## config.mk

```make
export PLATFORM = asap7
export DESIGN_NAME = score_display_mux
export DESIGN_NICKNAME = d
export VERILOG_FILES = /design/src/rtl/score_display_mux.sv
export SDC_FILE = /design/constraint.sdc
export NUM_CORES = 1
export LEC_CHECK = 0
export ABC_AREA = 0
export BUFFER_PORTS_ARGS = -buffer_cell BUFx2_ASAP7_75t_R
export CAP_MARGIN = 10
export CORE_MARGIN = 0.75
export CORE_UTILIZATION = 44
export CORNER = BC
export DETAILED_ROUTE_END_ITERATION = 7
export PLACE_DENSITY_LB_ADDON = 0.12
export SLEW_MARGIN = 20
export SYNTH_ARGS = -nofsm -noshare
export SYNTH_HDL_FRONTEND = slang
export SYNTH_SLANG_ARGS = --single-unit
```

## constraint.sdc

```tcl
# times in ps, capacitances in fF
create_clock -name clk -period 535 [get_ports clk]
set_input_delay 107 -clock clk [delete_from_list [all_inputs] [get_ports clk]]
set_output_delay 107 -clock clk [all_outputs]
set_load 1 [all_outputs]
```

## src/rtl/score_display_mux.sv

```systemverilog
// rtl/score_display_mux.sv - four-digit multiplexed seven-segment score display
module score_display_mux #(
    parameter int REFRESH_DIV  = 50000,
    parameter int BLINK_FRAMES = 64
) (
    input  logic       clk,
    input  logic       reset,
    input  logic [3:0] units_place,
    input  logic [3:0] tens_place,
    input  logic [3:0] hundreds_place,
    input  logic [3:0] thousands_place,
    input  logic       blink,
    output logic [3:0] an,
    output logic [6:0] seg,
    output logic       dp
);

    localparam int             CW         = (REFRESH_DIV > 1) ? $clog2(REFRESH_DIV) : 1;
    localparam logic [CW-1:0]  REFRESH_LAST = CW'(REFRESH_DIV - 1);
    localparam logic [7:0]     FRAME_LAST   = 8'(BLINK_FRAMES - 1);

    logic [CW-1:0] refresh_cnt;
    logic [1:0]    slot;
    logic [7:0]    frame_cnt;
    logic          blink_phase;
    logic [3:0]    sh_units, sh_tens, sh_hundreds, sh_thousands;

    logic          slot_tick;
    logic          frame_start;
    logic [3:0]    digit;
    logic          blanked;
    logic [3:0]    an_d;
    logic [6:0]    seg_d;

    // Segment patterns are g..a, active low; anything outside BCD shows a dash.
    function automatic logic [6:0] encode(input logic [3:0] d);
        case (d)
            4'd0:    encode = 7'b1000000;
            4'd1:    encode = 7'b1111001;
            4'd2:    encode = 7'b0100100;
            4'd3:    encode = 7'b0110000;
            4'd4:    encode = 7'b0011001;
            4'd5:    encode = 7'b0010010;
            4'd6:    encode = 7'b0000010;
            4'd7:    encode = 7'b1111000;
            4'd8:    encode = 7'b0000000;
            4'd9:    encode = 7'b0010000;
            default: encode = 7'b0111111;
        endcase
    endfunction

    assign slot_tick   = (refresh_cnt == REFRESH_LAST);
    assign frame_start = slot_tick && (slot == 2'd3);
    assign dp          = 1'b1;

    always_ff @(posedge clk) begin
        if (reset) begin
            refresh_cnt  <= '0;
            slot         <= 2'd0;
            frame_cnt    <= 8'd0;
            blink_phase  <= 1'b0;
            sh_units     <= 4'd0;
            sh_tens      <= 4'd0;
            sh_hundreds  <= 4'd0;
            sh_thousands <= 4'd0;
        end else begin
            refresh_cnt <= slot_tick ? '0 : refresh_cnt + 1'b1;
            if (slot_tick) begin
                slot <= slot + 2'd1;
            end
            // Digits are latched only at frame boundaries so a frame never mixes two scores.
            if (frame_start) begin
                sh_units     <= units_place;
                sh_tens      <= tens_place;
                sh_hundreds  <= hundreds_place;
                sh_thousands <= thousands_place;
                if (frame_cnt == FRAME_LAST) begin
                    frame_cnt   <= 8'd0;
                    blink_phase <= ~blink_phase;
                end else begin
                    frame_cnt <= frame_cnt + 8'd1;
                end
            end
        end
    end

    always_comb begin
        digit   = sh_units;
        blanked = 1'b0;
        case (slot)
            2'd0: begin
                digit   = sh_units;
                blanked = 1'b0;
            end
            2'd1: begin
                digit   = sh_tens;
                blanked = (sh_thousands == 4'd0) && (sh_hundreds == 4'd0) && (sh_tens == 4'd0);
            end
            2'd2: begin
                digit   = sh_hundreds;
                blanked = (sh_thousands == 4'd0) && (sh_hundreds == 4'd0);
            end
            default: begin
                digit   = sh_thousands;
                blanked = (sh_thousands == 4'd0);
            end
        endcase
    end

    always_comb begin
        an_d  = 4'b1111;
        seg_d = 7'h7F;
        if (!blanked && !(blink && blink_phase)) begin
            an_d  = ~(4'b0001 << slot);
            seg_d = encode(digit);
        end
    end

    always_ff @(posedge clk) begin
        if (reset) begin
            an  <= 4'b1111;
            seg <= 7'h7F;
        end else begin
            an  <= an_d;
            seg <= seg_d;
        end
    end

endmodule

```

==> impl_metrics.json, run 1 <==
{
  "clockRootBuffer": "BUFx2",
  "h-tree-depth": 2,
  "synth_cells": 281,
  "start_util": 0.445,
  "core_area_um2": 84.8,
  "crit_arrival_ps": 344,
  "drt-pass1-iter-count": 2,
  "hold_class": "register to register",
  "final_hold_viol_count": 0,
  "crit_type": "register to register",
  "fin_tns_setup_ps": 0,
  "wire_per_inst_um": 1.46,
  "setup_viol": 0,
  "fillerInstances": 450,
  "place_congestion": 0.519,
  "reg2reg_to": "frame_cnt[0]",
  "rsz0062_at_grt": "false",
  "via_per_inst": 6.24,
  "cts_max_path_buffers": 2,
  "r2r_slack_ps": 226,
  "cap_violations": 0,
  "peakVddDrop_uv": 1860,
  "ys_top_cells_by_count": "54 x DFFHQNx1, 37 x NAND2x1, 26 x INVx1",
  "finalCritPeriodShare": 0.578,
  "crit_chain": "OR2x2 -> OR4x1 -> XOR2x2 -> AND2x2",
  "slew_headroom": 0.252,
  "required_ps": 570,
  "holdPathStages": 2,
  "ctsResizeCount": 0,
  "die_y_um": 10.8,
  "overflow": 0,
  "hold-path-endpoint": "refresh_cnt[9]",
  "synth.top_cells.by_area": "DFFHQNx1 42%, NAND2x1 8.6%, OA211x2 7.7%, OAI21x1 4.3%, AND3x1 3.9%",
  "synth.most_common_cell": "DFFHQNx1",
  "pwr_density_cell_mw_per_mm2": 5940,
  "grt_max_degree": 40,
  "slew_viol_final": 0,
  "critPathMaxStageDelay_ps": 109,
  "min_from": "refresh_cnt[9]",
  "drive_above_1_share": 0.329,
  "ant_nets": 0,
  "async_flop_share": 0,
  "clockPowerShare": 0.326,
  "fmax_mhz": 3230,
  "post-route-util": 0.483,
  "grt_pass1_vias": 2093,
  "num_vias": 2304,
  "multiInputGateArea_um2": 19.0,
  "clk_pin_slew_ps": 34,
  "ys_seq_area_frac": 0.418,
  "cts_setup_buffers": 0,
  "synth_top_area_cell": "DFFHQNx1",
  "clock_sinks": 54,
  "ys_ff_latch": 54,
  "worstReg2RegStart": "slot[0]",
  "die_x_um": 10.8,
  "skew_ps": 4.83,
  "wl_um": 539,
  "p_sw_w": 0.0000530,
  "yosysWarnings": 1,
  "critPathLaunchType": "register",
  "outcome": "completed",
  "numCtsBuffers": 5,
  "crit_slowest_cell": "OR4x1",
  "avgSynthCellArea_um2": 0.134,
  "ys.flop_type": "DFFHQNx1",
  "drt_iter0_markers": 68,
  "post-route-min-period_ps": 309,
  "wl_m3_um": 241,
  "grt_pass1_wl_um": 912,
  "hpwl_um": 389,
  "io_buffers": 29,
  "postCtsHoldBufs": 0,
  "ios": 31,
  "syn-num-nets": 300,
  "power.leakage_nw": 25.8,
  "routed-wl-m4_um": 28,
  "ff_latch_area_um2": 15.7,
  "synth_top_cell_area_share": 0.418,
  "cp_max_fo": 39,
  "swShare": 0.218,
  "track_usage": 0.0609,
  "num_rows": 34,
  "max_slew.worst_pin.slew_ps": 239,
  "worst_setup_path_end_kind": "register",
  "synth.distinct_cells": 36,
  "pwr-share-seq": 0.631,
  "cts_tree": "built",
  "finalNetCount": 319,
  "dieArea_um2": 116,
  "p_int_w": 0.000191,
  "drc": 0,
  "worstSkewPairLatency_ps": 43,
  "syn_area_um2": 37.7,
  "rr_worst_depth": 4,
  "num_antenna_cells": 0,
  "m2_length_um": 261,
  "synthToLayoutAreaGrowth_pct": 8.74,
  "combPwrFrac": 0.044
}
## state kept, by name, summed over array words and instances, names as in the netlist
signal and flops:
sh_tens 4, sh_units 4, slot 2, an 4, blink_phase 1, refresh_cnt 16
sh_hundreds 4, seg 7, sh_thousands 4, frame_cnt 8
## worst max-delay path by stage
stage	startpoint	endpoint	slack, ps	cells after the start
after floorplan	refresh_cnt[0]	refresh_cnt[14]	315	6
after global placement	slot[0]	frame_cnt[0]	229	4
after detailed placement	slot[0]	frame_cnt[0]	225	4
after CTS	slot[0]	frame_cnt[0]	225	4
after global routing	slot[0]	frame_cnt[0]	216	4
final	slot[0]	frame_cnt[0]	226	4
## final cells by class
class | instances | share of cell area
clock buffer | 8 | 0.0192
inverter | 28 | 0.0313
multi-input combinational | 181 | 0.464
sequential | 54 | 0.384
tap | 68 | 0.0484
tie | 1 | 0.00107
timing repair buffer | 29 | 0.0516
## metal layers
metal / global-route usage / vias up / share of wire
M7: 0 / - / 0
M6: 0 / 0 / 0
M5: 0.0146 / 0 / 0.015
M4: 0.0212 / 20 / 0.052
M3: 0.106 / 68 / 0.45
M2: 0.158 / 1211 / 0.48
M1: - / 1005 / -
## worst max-delay path, delay by kind of cell, from the launching register on
| family | cells | cell delay (ps) |
|---|---|---|
| and+or+nand+nor | 3 | 161 |
| DFF | 1 | 82 |
| xor gates and xnor gates | 1 | 51 |
## power by group through the flow
stage	clock, W	sequential, W	combinational (W)
after global placement	0	0.000159	0.0000107
after CTS	0.0000814	0.000154	0.0000107
after detailed placement	0	0.000159	0.0000107
after floorplan	0	0.000159	0.00000685
after global routing	0.0000845	0.000154	0.0000112
final	0.0000794	0.000154	0.0000106
## logic make-up (layout without fill, tap and decap cells)
kind of cell,count (synthesis),in the layout,share of synthesized area
AOI/OAI and AO/OA,61,61,0.199
buffers and inverters,45,65,0.0762
and+or+nand+nor,113,113,0.276
other,1,1,0.00116
DFF,54,54,0.418
xor gates and xnor gates,7,7,0.0298
## stage by stage
stage / area (µm²) / setup WS (ps) / std cells / power (W) / hold slack (ps)
floorplan: 37.7 / 315 / 281 / 0.000166 / 43.2
global placement: 40.2 / 229 / 361 / 0.000170 / 44.9
detailed placement: 40.2 / 225 / 361 / 0.000170 / 44.7
CTS: 41.0 / 225 / 369 / 0.000246 / 46.8
global route: 41.0 / 216 / 369 / 0.000249 / 48.4
finish: 41.0 / 226 / 369 / 0.000244 / 46.9
## placed cells by master, fill, tap and decap left out, drive strengths merged, types with 2 or more instances in the layout
| cell | n |
|---|---|
| AOI21 | 2 |
| NAND2 | 37 |
| OR2 | 10 |
| INV | 28 |
| OA211 | 25 |
| BUF | 37 |
| XOR2 | 4 |
| AO21 | 9 |
| DFFHQN | 54 |
| OR4 | 11 |
| AND3 | 18 |
| AOI211 | 2 |
| AND2 | 8 |
| OAI22 | 2 |
| OR5 | 4 |
| AO211 | 4 |
| NOR2 | 6 |
| XNOR2 | 3 |
| OAI21 | 14 |
| OR3 | 17 |
No activity file was read; power rests on OpenSTA's default activity.
==> inputs of run 2 (changes only) <==
==> constraint.sdc (replaced) <==
# times in ps, capacitances in fF
create_clock -name clk -period 310 [get_ports clk]
set_input_delay 62 -clock clk [delete_from_list [all_inputs] [get_ports clk]]
set_output_delay 62 -clock clk [all_outputs]
set_load 1 [all_outputs]
==> run 2 against run 1 <==
  * Power rose by 63%
  * Worst setup slack got worse by 160 ps
  * Utilization rose by 0.14 points
  * Routed wire length rose by 1.7%
  * Fmax rose by 27%
  * Register-to-register slack got worse by 160 ps
  * Die area did not move
==> impl_metrics.json, run 2 (synthesis results as in run 1) <==
{
  "outcome": "completed",
  "crit_type": "register to register",
  "overflow": 0,
  "dieArea_um2": 116,
  "ctsResizeCount": 0,
  "reg2reg_to": "sh_units[0]",
  "die_x_um": 10.8,
  "fmax_mhz": 4120,
  "io_buffers": 29,
  "cap_violations": 0,
  "num_vias": 2303,
  "hold-path-endpoint": "frame_cnt[6]",
  "setup_viol": 0,
  "worstReg2RegStart": "refresh_cnt[0]",
  "required_ps": 344,
  "postCtsHoldBufs": 0,
  "pwr_density_cell_mw_per_mm2": 9680,
  "multiInputGateArea_um2": 19.0,
  "critPathLaunchType": "register",
  "ant_nets": 0,
  "holdPathStages": 2,
  "largest_register_ffs": 16,
  "peakVddDrop_uv": 2760,
  "crit_arrival_ps": 277,
  "clockRootBuffer": "BUFx2",
  "rsz0062_at_grt": "false",
  "track_usage": 0.0617,
  "start_util": 0.445,
  "post-route-min-period_ps": 243,
  "synthToLayoutAreaGrowth_pct": 9.05,
  "h-tree-depth": 2,
  "grt_pass1_wl_um": 925,
  "final_cell_mix": "54 x DFFHQNx1, 37 x NAND2x1, 36 x BUFx2, 26 x INVx1, 25 x OA211x2",
  "clk_pin_slew_ps": 36,
  "dpl_cell_area_um2": 40.5,
  "core_area_um2": 84.8,
  "wl_um": 548,
  "drive_above_1_share": 0.336,
  "num_rows": 34,
  "fin_tns_setup_ps": 0,
  "min_from": "reset",
  "slew_headroom": 0.782,
  "final_hold_viol_count": 0,
  "drt-pass1-iter-count": 3,
  "hold_class": "input pin to register",
  "r2r_slack_ps": 67,
  "power.leakage_nw": 26.1,
  "postLayoutCellArea_um2": 41.1,
  "cts_max_path_buffers": 2,
  "wire_per_inst_um": 1.47,
  "grt_max_degree": 33,
  "cts_setup_buffers": 0,
  "reg_top3": "refresh_cnt x16, frame_cnt x8, seg x7",
  "drc": 0,
  "timing.hold.ws_ps": 30.9,
  "slew_viol_final": 0,
  "cts_tree": "built",
  "layout_commonest_cell": "DFFHQNx1",
  "die_y_um": 10.8,
  "place_congestion": 0.549,
  "rr_worst_depth": 5,
  "worst_setup_path_end_kind": "register",
  "finalNetCount": 322,
  "cp_max_fo": 32,
  "critPathLaunch": "refresh_cnt[0]",
  "ios": 31,
  "power.total_w": 0.000398,
  "via_per_inst": 6.19,
  "ff_latch_area_um2": 15.7,
  "skew_ps": 5.18,
  "largest_register": "refresh_cnt",
  "fillerInstances": 459,
  "num_antenna_cells": 0,
  "grt_pass1_vias": 2159,
  "numCtsBuffers": 5,
  "clock_sinks": 54,
  "drt_iter0_markers": 62,
  "worstSkewPairLatency_ps": 43,
  "finalCritPeriodShare": 0.783,
  "hpwl_um": 408,
  "max_slew.worst_pin.slew_ps": 69.9
}
-- run 2: cell types whose count changed in the layout (fill, tap and decap cells not counted), sizes merged --
cell	previous run	this run
INV	28	29
BUF	37	39
-- run 2: through the flow --
stage          worst slack [ps]  cells  utilization
2_1_floorplan              90.2    281            -
3_3_place_gp               76.8    364        0.478
3_5_place_dp               74.1    364        0.478
4_1_cts                    73.3    372        0.485
5_1_grt                    62.9    372        0.485
6_report                   67.2    372        0.485
-- run 2: power breakdown --
part / switching (W) / internal [W] / total, W
logic: 0.00000824 / 0.0000103 / 0.0000186
registers: 0.00000218 / 0.000263 / 0.000265
clock network: 0.0000820 / 0.0000322 / 0.000114
total: 0.0000924 / 0.000305 / 0.000398
-- run 2: worst max-delay path by stage --
| stage | to | cells past startpoint |
|---|---|---|
| floorplan | refresh_cnt[14] | 6 |
| global placement | refresh_cnt[14] | 5 |
| detailed placement | refresh_cnt[14] | 5 |
| CTS | sh_units[0] | 5 |
| global route | sh_tens[0] | 5 |
| finish | sh_units[0] | 5 |
-- run 2: metal layers --
layer	up-vias	routed length, µm	track usage
M3	77	245	0.113
M7	-	0	0
M1	1011	-	-
M5	0	10	0.0157
M2	1195	262	0.152
M4	20	30	0.0223
M6	0	0	0
-- run 2: cell type report --
class | count | area share
clock buffer | 7 | 0.0124
clock inverter | 1 | 0.00177
inverter | 28 | 0.0312
multi-input combinational | 181 | 0.463
sequential | 54 | 0.383
tap | 68 | 0.0482
tie | 1 | 0.00106
timing repair buffer | 32 | 0.0592
-- run 2: worst max-delay path, cell delays in order (launching register included) --
cell,delay [ps]
DFFHQNx1,54
OR4x1,50
OR4x1,54
BUFx6f,31
NAND2x1,13
OA211x2,21
